==> src/rtl/snake_pkg.sv <==
// Shared types and defaults for the scanline snake renderer.
package snake_pkg;

  localparam int unsigned X_W = 7;
  localparam int unsigned Y_W = 6;

  localparam logic [11:0] HEAD_COLOUR = 12'h5C0;
  localparam logic [11:0] TAIL_COLOUR = 12'h5D1;

  typedef enum logic [1:0] {StIdle, StClear, StScan, StDone} scan_state_e;

  typedef struct packed {
    logic [10:0] hcount;
    logic        hsync;
    logic        hblnk;
    logic [10:0] vcount;
    logic        vsync;
    logic        vblnk;
  } vga_timing_t;

  // Code 0 = empty, 1 = head, k+2 = tail segment k.
  function automatic int unsigned code_w(input int unsigned max_seg);
    return $clog2(max_seg + 2);
  endfunction

endpackage

==> src/rtl/snake_row_scanner.sv <==
// Per-line scanner: during hblank walks head + tail segments and builds the
// occupancy codes for the next line, then publishes them at the end of hblank.
module snake_row_scanner #(
  parameter int unsigned MAX_SEG   = 16,
  parameter int unsigned X_W       = snake_pkg::X_W,
  parameter int unsigned Y_W       = snake_pkg::Y_W,
  parameter int unsigned CELL_LOG2 = 4,
  parameter int unsigned COLS      = 64,
  parameter int unsigned V_LAST    = 627,
  parameter int unsigned CW        = snake_pkg::code_w(MAX_SEG),
  parameter int unsigned LW        = $clog2(MAX_SEG + 1)
) (
  input  logic                        clk,
  input  logic                        reset,
  input  logic                        hblnk_i,
  input  logic [10:0]                 vcount_i,
  input  logic [X_W-1:0]              head_x_i,
  input  logic [Y_W-1:0]              head_y_i,
  input  logic [MAX_SEG*X_W-1:0]      tail_x_i,
  input  logic [MAX_SEG*Y_W-1:0]      tail_y_i,
  input  logic [LW-1:0]               len_i,
  output logic [COLS-1:0][CW-1:0]     active_o,
  output logic                        overrun_o
);
  import snake_pkg::*;

  localparam int unsigned IW  = $clog2(MAX_SEG + 1);
  localparam int unsigned CIW = (COLS > 1) ? $clog2(COLS) : 1;

  scan_state_e              state_q, state_d;
  logic [IW-1:0]            idx_q, idx_d;
  logic [10:0]              tgt_row_q, tgt_row_d;
  logic                     hblnk_q;
  logic [COLS-1:0][CW-1:0]  shadow_q, shadow_d;
  logic [COLS-1:0][CW-1:0]  active_q, active_d;
  logic                     overrun_q, overrun_d;

  logic                     hblnk_rise, hblnk_fall;
  logic [10:0]              next_line;
  logic [X_W-1:0]           ent_x;
  logic [Y_W-1:0]           ent_y;
  logic                     ent_vld;

  assign hblnk_rise = hblnk_i & ~hblnk_q;
  assign hblnk_fall = ~hblnk_i & hblnk_q;
  assign next_line  = (vcount_i == 11'(V_LAST)) ? '0 : vcount_i + 11'd1;

  // Entry 0 is the head; entry k+1 is tail segment k.
  always_comb begin
    ent_x   = head_x_i;
    ent_y   = head_y_i;
    ent_vld = 1'b1;
    if (idx_q != '0) begin
      ent_x   = tail_x_i[(int'(idx_q) - 1) * X_W +: X_W];
      ent_y   = tail_y_i[(int'(idx_q) - 1) * Y_W +: Y_W];
      ent_vld = (32'(idx_q) - 32'd1) < 32'(len_i);
    end
  end

  always_comb begin
    state_d   = state_q;
    idx_d     = idx_q;
    tgt_row_d = tgt_row_q;
    shadow_d  = shadow_q;
    active_d  = active_q;
    overrun_d = overrun_q;
    unique case (state_q)
      StIdle: begin
        if (hblnk_rise) begin
          tgt_row_d = next_line >> CELL_LOG2;
          state_d   = StClear;
        end
      end
      StClear, StScan: begin
        if (hblnk_fall) begin
          overrun_d = 1'b1;
          active_d  = '0;
          state_d   = StIdle;
        end else if (state_q == StClear) begin
          shadow_d = '0;
          idx_d    = '0;
          state_d  = StScan;
        end else begin
          // First writer wins, so lower codes take priority.
          if (ent_vld && (11'(ent_y) == tgt_row_q) && (32'(ent_x) < COLS) &&
              (shadow_q[CIW'(ent_x)] == '0)) begin
            shadow_d[CIW'(ent_x)] = CW'(32'(idx_q) + 32'd1);
          end
          if (32'(idx_q) == MAX_SEG) state_d = StDone;
          else                       idx_d   = idx_q + 1'b1;
        end
      end
      StDone: begin
        if (hblnk_fall) begin
          active_d = shadow_q;
          state_d  = StIdle;
        end
      end
      default: state_d = StIdle;
    endcase
  end

  always_ff @(posedge clk or posedge reset) begin
    if (reset) begin
      state_q   <= StIdle;
      idx_q     <= '0;
      tgt_row_q <= '0;
      hblnk_q   <= 1'b0;
      shadow_q  <= '0;
      active_q  <= '0;
      overrun_q <= 1'b0;
    end else begin
      state_q   <= state_d;
      idx_q     <= idx_d;
      tgt_row_q <= tgt_row_d;
      hblnk_q   <= hblnk_i;
      shadow_q  <= shadow_d;
      active_q  <= active_d;
      overrun_q <= overrun_d;
    end
  end

  assign active_o  = active_q;
  assign overrun_o = overrun_q;

endmodule

==> src/rtl/draw_snake_scan.sv <==
// Snake overlay stage: frame-coherent position snapshot feeding a row scanner,
// plus a 2-cycle pixel pipeline compositing head/tail colours over rgb_in.
module draw_snake_scan #(
  parameter int unsigned MAX_SEG     = 16,
  parameter int unsigned X_W         = snake_pkg::X_W,
  parameter int unsigned Y_W         = snake_pkg::Y_W,
  parameter int unsigned CELL_LOG2   = 4,
  parameter int unsigned COLS        = 64,
  parameter int unsigned V_LAST      = 627,
  parameter logic [11:0] HEAD_COLOUR = snake_pkg::HEAD_COLOUR,
  parameter logic [11:0] TAIL_COLOUR = snake_pkg::TAIL_COLOUR,
  parameter int unsigned GRADIENT    = 1
) (
  input  logic                   clk,
  input  logic                   reset,
  input  logic [10:0]            hcount_in,
  input  logic                   hsync_in,
  input  logic                   hblnk_in,
  input  logic [10:0]            vcount_in,
  input  logic                   vsync_in,
  input  logic                   vblnk_in,
  input  logic [11:0]            rgb_in,
  input  logic [X_W-1:0]         head_x,
  input  logic [Y_W-1:0]         head_y,
  input  logic [MAX_SEG*X_W-1:0] tail_x,
  input  logic [MAX_SEG*Y_W-1:0] tail_y,
  input  logic [4:0]             length,
  output logic [10:0]            hcount_out,
  output logic                   hsync_out,
  output logic                   hblnk_out,
  output logic [10:0]            vcount_out,
  output logic                   vsync_out,
  output logic                   vblnk_out,
  output logic [11:0]            rgb_out,
  output logic                   scan_overrun
);
  import snake_pkg::*;

  localparam int unsigned CW  = code_w(MAX_SEG);
  localparam int unsigned LW  = $clog2(MAX_SEG + 1);
  localparam int unsigned CIW = (COLS > 1) ? $clog2(COLS) : 1;

  logic                   vsync_q;
  logic [X_W-1:0]         head_x_q, head_x_d;
  logic [Y_W-1:0]         head_y_q, head_y_d;
  logic [MAX_SEG*X_W-1:0] tail_x_q, tail_x_d;
  logic [MAX_SEG*Y_W-1:0] tail_y_q, tail_y_d;
  logic [LW-1:0]          len_q, len_d;

  vga_timing_t            tim1_q, tim1_d, tim2_q;
  logic [CW-1:0]          code_q, code_d;
  logic [11:0]            rgb1_q, rgb2_q, rgb2_d;
  logic [10:0]            col;
  logic [COLS-1:0][CW-1:0] active;

  always_comb begin
    head_x_d = head_x_q;
    head_y_d = head_y_q;
    tail_x_d = tail_x_q;
    tail_y_d = tail_y_q;
    len_d    = len_q;
    if (vsync_in && !vsync_q) begin
      head_x_d = head_x;
      head_y_d = head_y;
      tail_x_d = tail_x;
      tail_y_d = tail_y;
      len_d    = (32'(length) > MAX_SEG) ? LW'(MAX_SEG) : LW'(length);
    end
  end

  snake_row_scanner #(
    .MAX_SEG   (MAX_SEG),
    .X_W       (X_W),
    .Y_W       (Y_W),
    .CELL_LOG2 (CELL_LOG2),
    .COLS      (COLS),
    .V_LAST    (V_LAST),
    .CW        (CW),
    .LW        (LW)
  ) u_scanner (
    .clk       (clk),
    .reset     (reset),
    .hblnk_i   (hblnk_in),
    .vcount_i  (vcount_in),
    .head_x_i  (head_x_q),
    .head_y_i  (head_y_q),
    .tail_x_i  (tail_x_q),
    .tail_y_i  (tail_y_q),
    .len_i     (len_q),
    .active_o  (active),
    .overrun_o (scan_overrun)
  );

  assign col = hcount_in >> CELL_LOG2;

  always_comb begin
    tim1_d = '{hcount: hcount_in, hsync: hsync_in, hblnk: hblnk_in,
               vcount: vcount_in, vsync: vsync_in, vblnk: vblnk_in};
    code_d = (32'(col) < COLS) ? active[CIW'(col)] : '0;
  end

  always_comb begin
    rgb2_d = rgb1_q;
    if (!(tim1_q.hblnk || tim1_q.vblnk) && (code_q != '0)) begin
      if (code_q == CW'(1))   rgb2_d = HEAD_COLOUR;
      else if (GRADIENT != 0) rgb2_d = TAIL_COLOUR + 12'(code_q - CW'(2));
      else                    rgb2_d = TAIL_COLOUR;
    end
  end

  always_ff @(posedge clk or posedge reset) begin
    if (reset) begin
      vsync_q  <= 1'b0;
      head_x_q <= '0;
      head_y_q <= '0;
      tail_x_q <= '0;
      tail_y_q <= '0;
      len_q    <= '0;
      tim1_q   <= '0;
      tim2_q   <= '0;
      code_q   <= '0;
      rgb1_q   <= '0;
      rgb2_q   <= '0;
    end else begin
      vsync_q  <= vsync_in;
      head_x_q <= head_x_d;
      head_y_q <= head_y_d;
      tail_x_q <= tail_x_d;
      tail_y_q <= tail_y_d;
      len_q    <= len_d;
      tim1_q   <= tim1_d;
      tim2_q   <= tim1_q;
      code_q   <= code_d;
      rgb1_q   <= rgb_in;
      rgb2_q   <= rgb2_d;
    end
  end

  assign hcount_out = tim2_q.hcount;
  assign hsync_out  = tim2_q.hsync;
  assign hblnk_out  = tim2_q.hblnk;
  assign vcount_out = tim2_q.vcount;
  assign vsync_out  = tim2_q.vsync;
  assign vblnk_out  = tim2_q.vblnk;
  assign rgb_out    = rgb2_q;

endmodule

==> config.mk <==
export PLATFORM = ihp-sg13g2
export DESIGN_NAME = draw_snake_scan
export DESIGN_NICKNAME = d
export VERILOG_FILES = /design/src/rtl/snake_pkg.sv /design/src/rtl/snake_row_scanner.sv /design/src/rtl/draw_snake_scan.sv
export SDC_FILE = /design/constraint.sdc
export NUM_CORES = 2
export LEC_CHECK = 0
export BUFFER_PORTS_ARGS = -buffer_cell sg13g2_buf_2
export CAP_MARGIN = 5
export CORE_ASPECT_RATIO = 2
export CORE_MARGIN = 25
export CORE_UTILIZATION = 50
export DETAILED_ROUTE_END_ITERATION = 6
export PLACE_DENSITY = 0.69
export SLEW_MARGIN = 25
export SYNTH_ARGS = -nofsm -noshare
export SYNTH_HDL_FRONTEND = slang
export SYNTH_HIERARCHICAL = 1
export SYNTH_SLANG_ARGS = --single-unit
==> constraint.sdc <==
create_clock -name clk -period 14.4 [get_ports clk]
set_input_delay 2.16 -clock clk [delete_from_list [all_inputs] [get_ports clk]]
set_output_delay 2.16 -clock clk [all_outputs]
set_load 0.05 [all_outputs]
==> metrics.md <==
| Metric | Value |
|---|---|
| Combinational share of power | `48.4%` |
| Post-CTS Hold Buffers | `0` |
| DR iter-0 viols | `6262` |
| Metal4 Usage GRT | `7.83%` |
| Row cnt | `164` |
| Synth warnings | `4` |
| Post-Syn Area | `0.0968 mm2` |
| GRT overflow | `0` |
| Critical path's most frequent cell | `buf_1` |
| H-tree depth | `5` |
| Failing checks | `design-rule violations, max-fanout violations` |
| Clock transition at path regs | `0.03 ns` |
| Final Max Tran Viols | `0` |
| Initial antenna violation count | `0` |
| Clk Latency, worst-skew pair | `0.43 ns` |
| Global-route usage over all layers | `14.9%` |
| Post-CTS Setup Bufs | `0` |
| DR DRC count | `1` |
| Core area | `0.193 mm2` |
| Period minus WS final | `6.98 ns` |
| Gate Count Post-Synth | `5346` |
| Die width | `361 um` |
| Mux contribution to synthesized area | `13.2%` |
| First-pass GRT wire length | `401000 um` |
| Area growth syn-to-layout | `9.36%` |
| CTS tree | `built` |
| Fin crit share | `48.4%` |
| Hold Violations, Final | `0` |
| WP data required | `14.69 ns` |
| Routability cong. | `0.779` |
| Nets | `6263` |
| Rel. slew slack | `64.1%` |
| Clock share of power | `21.0%` |
| Slowest-stage cell, CP | `a22oi_1` |
| XOR/XNOR Fraction of Synth Area | `0.420%` |
| Initial core utilization | `50.3%` |
| Metal2 usage | `38.2%` |
| Syn Nets | `5612` |
| Slew @ Worst Pin | `0.901 ns` |
| P_int | `7.43 mW` |
| Max Root-Sink Buffers | `4` |
| Outcome | `finished, violations left` |
| Setup_tns | `0 ns` |
| CP endpoint kind | `flip-flop` |
| Fmax | `143 MHz` |
| Compound-cell area share of the yosys netlist | `15.2%` |
| DIE AREA | `0.243 mm2` |
| Cell area after layout | `0.106 mm2` |
| Simple logic cell fraction of the synthesized area | `12.4%` |
| Post-CTS Resized | `0` |
| CTS Buf Count | `170` |
| Via density | `8.17` |
| Num ports | `305` |
| Final setup vio count | `0` |
| Grt Metal3 use | `16.5%` |
| Syn Area/Cell | `18.1 um2` |
| Root Buffer | `buf_16` |
| Placement Cell Area | `0.0978 mm2` |
| Worst setup SP type | `flip-flop` |
| Share of cells above drive strength 1 | `8.50%` |
| GRT busiest layer | `Metal2` |
| Antenna diodes | `0` |
| Max-fanout violation count | `1` |
| RSZ-0062 raised after global routing | `no` |
| TAP cells | `0` |
| WP data arrival | `7.26 ns` |
| Main flop type after synthesis | `dfrbpq_1` |
| Vias in the first global route | `45100` |
| Maximum VDD drop | `12.9 mV` |
| P per Cell Area | `120 mW/mm2` |
| Critical path's largest stage delay | `0.36 ns` |
| Seq/Total Area, Yosys | `48.8%` |
| DR WL/cell | `48.3 um` |
| Main combinational cell family by area after synthesis | `compound AO/OA/AOI/OAI gates` |
| Worst Path Max Fanout | `8` |
| Via count | `49100` |
| Sw Ratio | `41.3%` |
| Worst Skew | `0.0326 ns` |
| Total Power | `12.7 mW` |
| Sw power | `5.23 mW` |
| Remaining antenna violation count after routing | `0` |
| Fill cell count | `10100` |
| Setup Crit Path Kind | `reg2reg` |
| Post-synthesis register bit count | `963` |
| Port buffer count | `304` |
| Die H | `672 um` |
| Yosys cell types | `40` |
| Hold Path Class | `reg2reg` |
| MaxCap Viol Count | `0` |
| Flop pwr share | `30.5%` |
| Clock sink total | `963` |
| Detailed placer's ending HPWL | `237000 um` |
| Pin count of the biggest net entering global routing | `17` |
| Leakage | `6110 nW` |
| Total Wirelength | `290000 um` |
| First-pass DRT Iterations | `7` |
-- placed cells by master, fill, tap and decap left out, types with 2 or more instances in the layout --
cell	instances
dfrbpq_1	963
buf_1	747
a22oi_1	467
inv_1	447
o21ai_1	435
nand2_1	434
mux2_1	397
buf_2	304
nand3_1	261
nor2_1	208
a21oi_1	199
buf_16	178
and2_1	171
mux4_1	146
a21o_1	146
a221oi_1	138
nand2b_1	82
nor3_1	46
nor2b_1	42
or2_1	30
nand4_1	27
xnor2_1	21
and3_1	18
nand3b_1	17
nor4_1	15
or4_1	10
or3_1	10
and4_1	9
xor2_1	7
nor4_2	6
nor2_2	4
inv_2	4
nor3_2	3
nand2b_2	3
a21oi_2	3
nand2_2	2
and3_2	2
-- logic make-up after synthesis --
| family | Yosys count |
|---|---|
| xor+xnor | 28 |
| compound gates | 1388 |
| flops | 963 |
| buf+inv | 1023 |
| mux | 543 |
| simple gates | 1401 |
-- worst max-delay path: cells and delay by family (launching register included) --
| kind | cells | cell delay [ns] |
|---|---|---|
| DFF | 1 | 0.24 |
| and+or+nand+nor | 3 | 0.68 |
| AOI/OAI and AO/OA | 7 | 1.31 |
| buffers and inverters | 19 | 4.24 |
| muxes | 2 | 0.36 |
-- worst paths after layout --
path / start / end / slack, ns / cells past startpoint
worst max-delay path: u_scanner/idx_q[0] / u_scanner/shadow_q[129] / 7.42 / 31
worst min-delay path: tim1_q[17] / hcount_out[2] / 0.19 / 0
worst max register to register: u_scanner/idx_q[0] / u_scanner/shadow_q[129] / 7.42 / 31
worst min register to register: tim1_q[17] / hcount_out[2] / 0.19 / 0
max in group asynchronous: reset / u_scanner/shadow_q[44] / 9.93 / 11
min in group asynchronous: reset / u_scanner/active_o[146] / 2.09 / 2
-- power groups by stage --
stage	clock network (mW)	registers, mW	logic (mW)
after floorplan	0	3.94	4.39
after global placement	0	3.89	5.73
after detailed placement	0	3.89	5.75
after CTS	2.65	3.86	5.78
after global routing	2.75	3.88	6.26
final	2.66	3.87	6.14
-- final cells by class --
type	count	area (um2)	share of cell area [%]
sequential	963	47200	44.6
multi-input combinational	3360	39900	37.7
timing repair buffer	1051	8180	7.73
clock buffer	178	8070	7.63
inverter	451	2460	2.33
-- state kept, by name, indices dropped and copies added, names as in the netlist, 7 cells and up --
name,cells
hcount_out,11
rgb_out,12
tail_x_q,112
u_scanner/active_o,320
u_scanner/tgt_row_q,7
rgb1_q,12
head_x_q,7
tail_y_q,96
u_scanner/shadow_q,320
vcount_out,11
tim1_q,26
-- routing by layer --
metal,up-vias,wire [um]
Metal3,4292,92700
Metal4,331,60300
Metal2,23300,135000
Metal1,21200,-
Metal5,-,1340
-- cell usage after synthesis (6+ instances only) --
library cell | number | area (um2)
a21o_1 | 146 | 1850
a21oi_1 | 199 | 1810
a221oi_1 | 138 | 2000
a22oi_1 | 467 | 5070
and2_1 | 171 | 1550
and3_1 | 18 | 229
and4_1 | 9 | 131
buf_1 | 230 | 1670
buf_16 | 22 | 998
buf_2 | 130 | 1180
buf_4 | 125 | 1810
buf_8 | 65 | 1530
dfrbpq_1 | 963 | 47200
inv_1 | 447 | 2430
mux2_1 | 397 | 7200
mux4_1 | 146 | 5560
nand2_1 | 434 | 3150
nand2b_1 | 82 | 744
nand3_1 | 261 | 2370
nand3b_1 | 17 | 216
nand4_1 | 27 | 294
nor2_1 | 208 | 1510
nor2b_1 | 42 | 381
nor3_1 | 46 | 417
nor4_1 | 15 | 163
nor4_2 | 6 | 131
o21ai_1 | 435 | 3950
or2_1 | 30 | 272
or3_1 | 10 | 127
or4_1 | 10 | 145
xnor2_1 | 21 | 305
xor2_1 | 7 | 102
-- per-stage QoR --
stage / hold slack, ns / setup slack, ns / instances / utilization [%]
after global routing: 0.171 / 7.19 / 6003 / 55.0
after CTS: 0.161 / 7.76 / 6003 / 55.0
after detailed placement: 0.184 / 7.82 / 5825 / 50.8
after global placement: 0.184 / 7.98 / 5825 / 50.8
final: 0.188 / 7.42 / 6003 / 55.0
after floorplan: 0.184 / 1.03 / 5346 / -
Power figures use the tool's default switching activity.
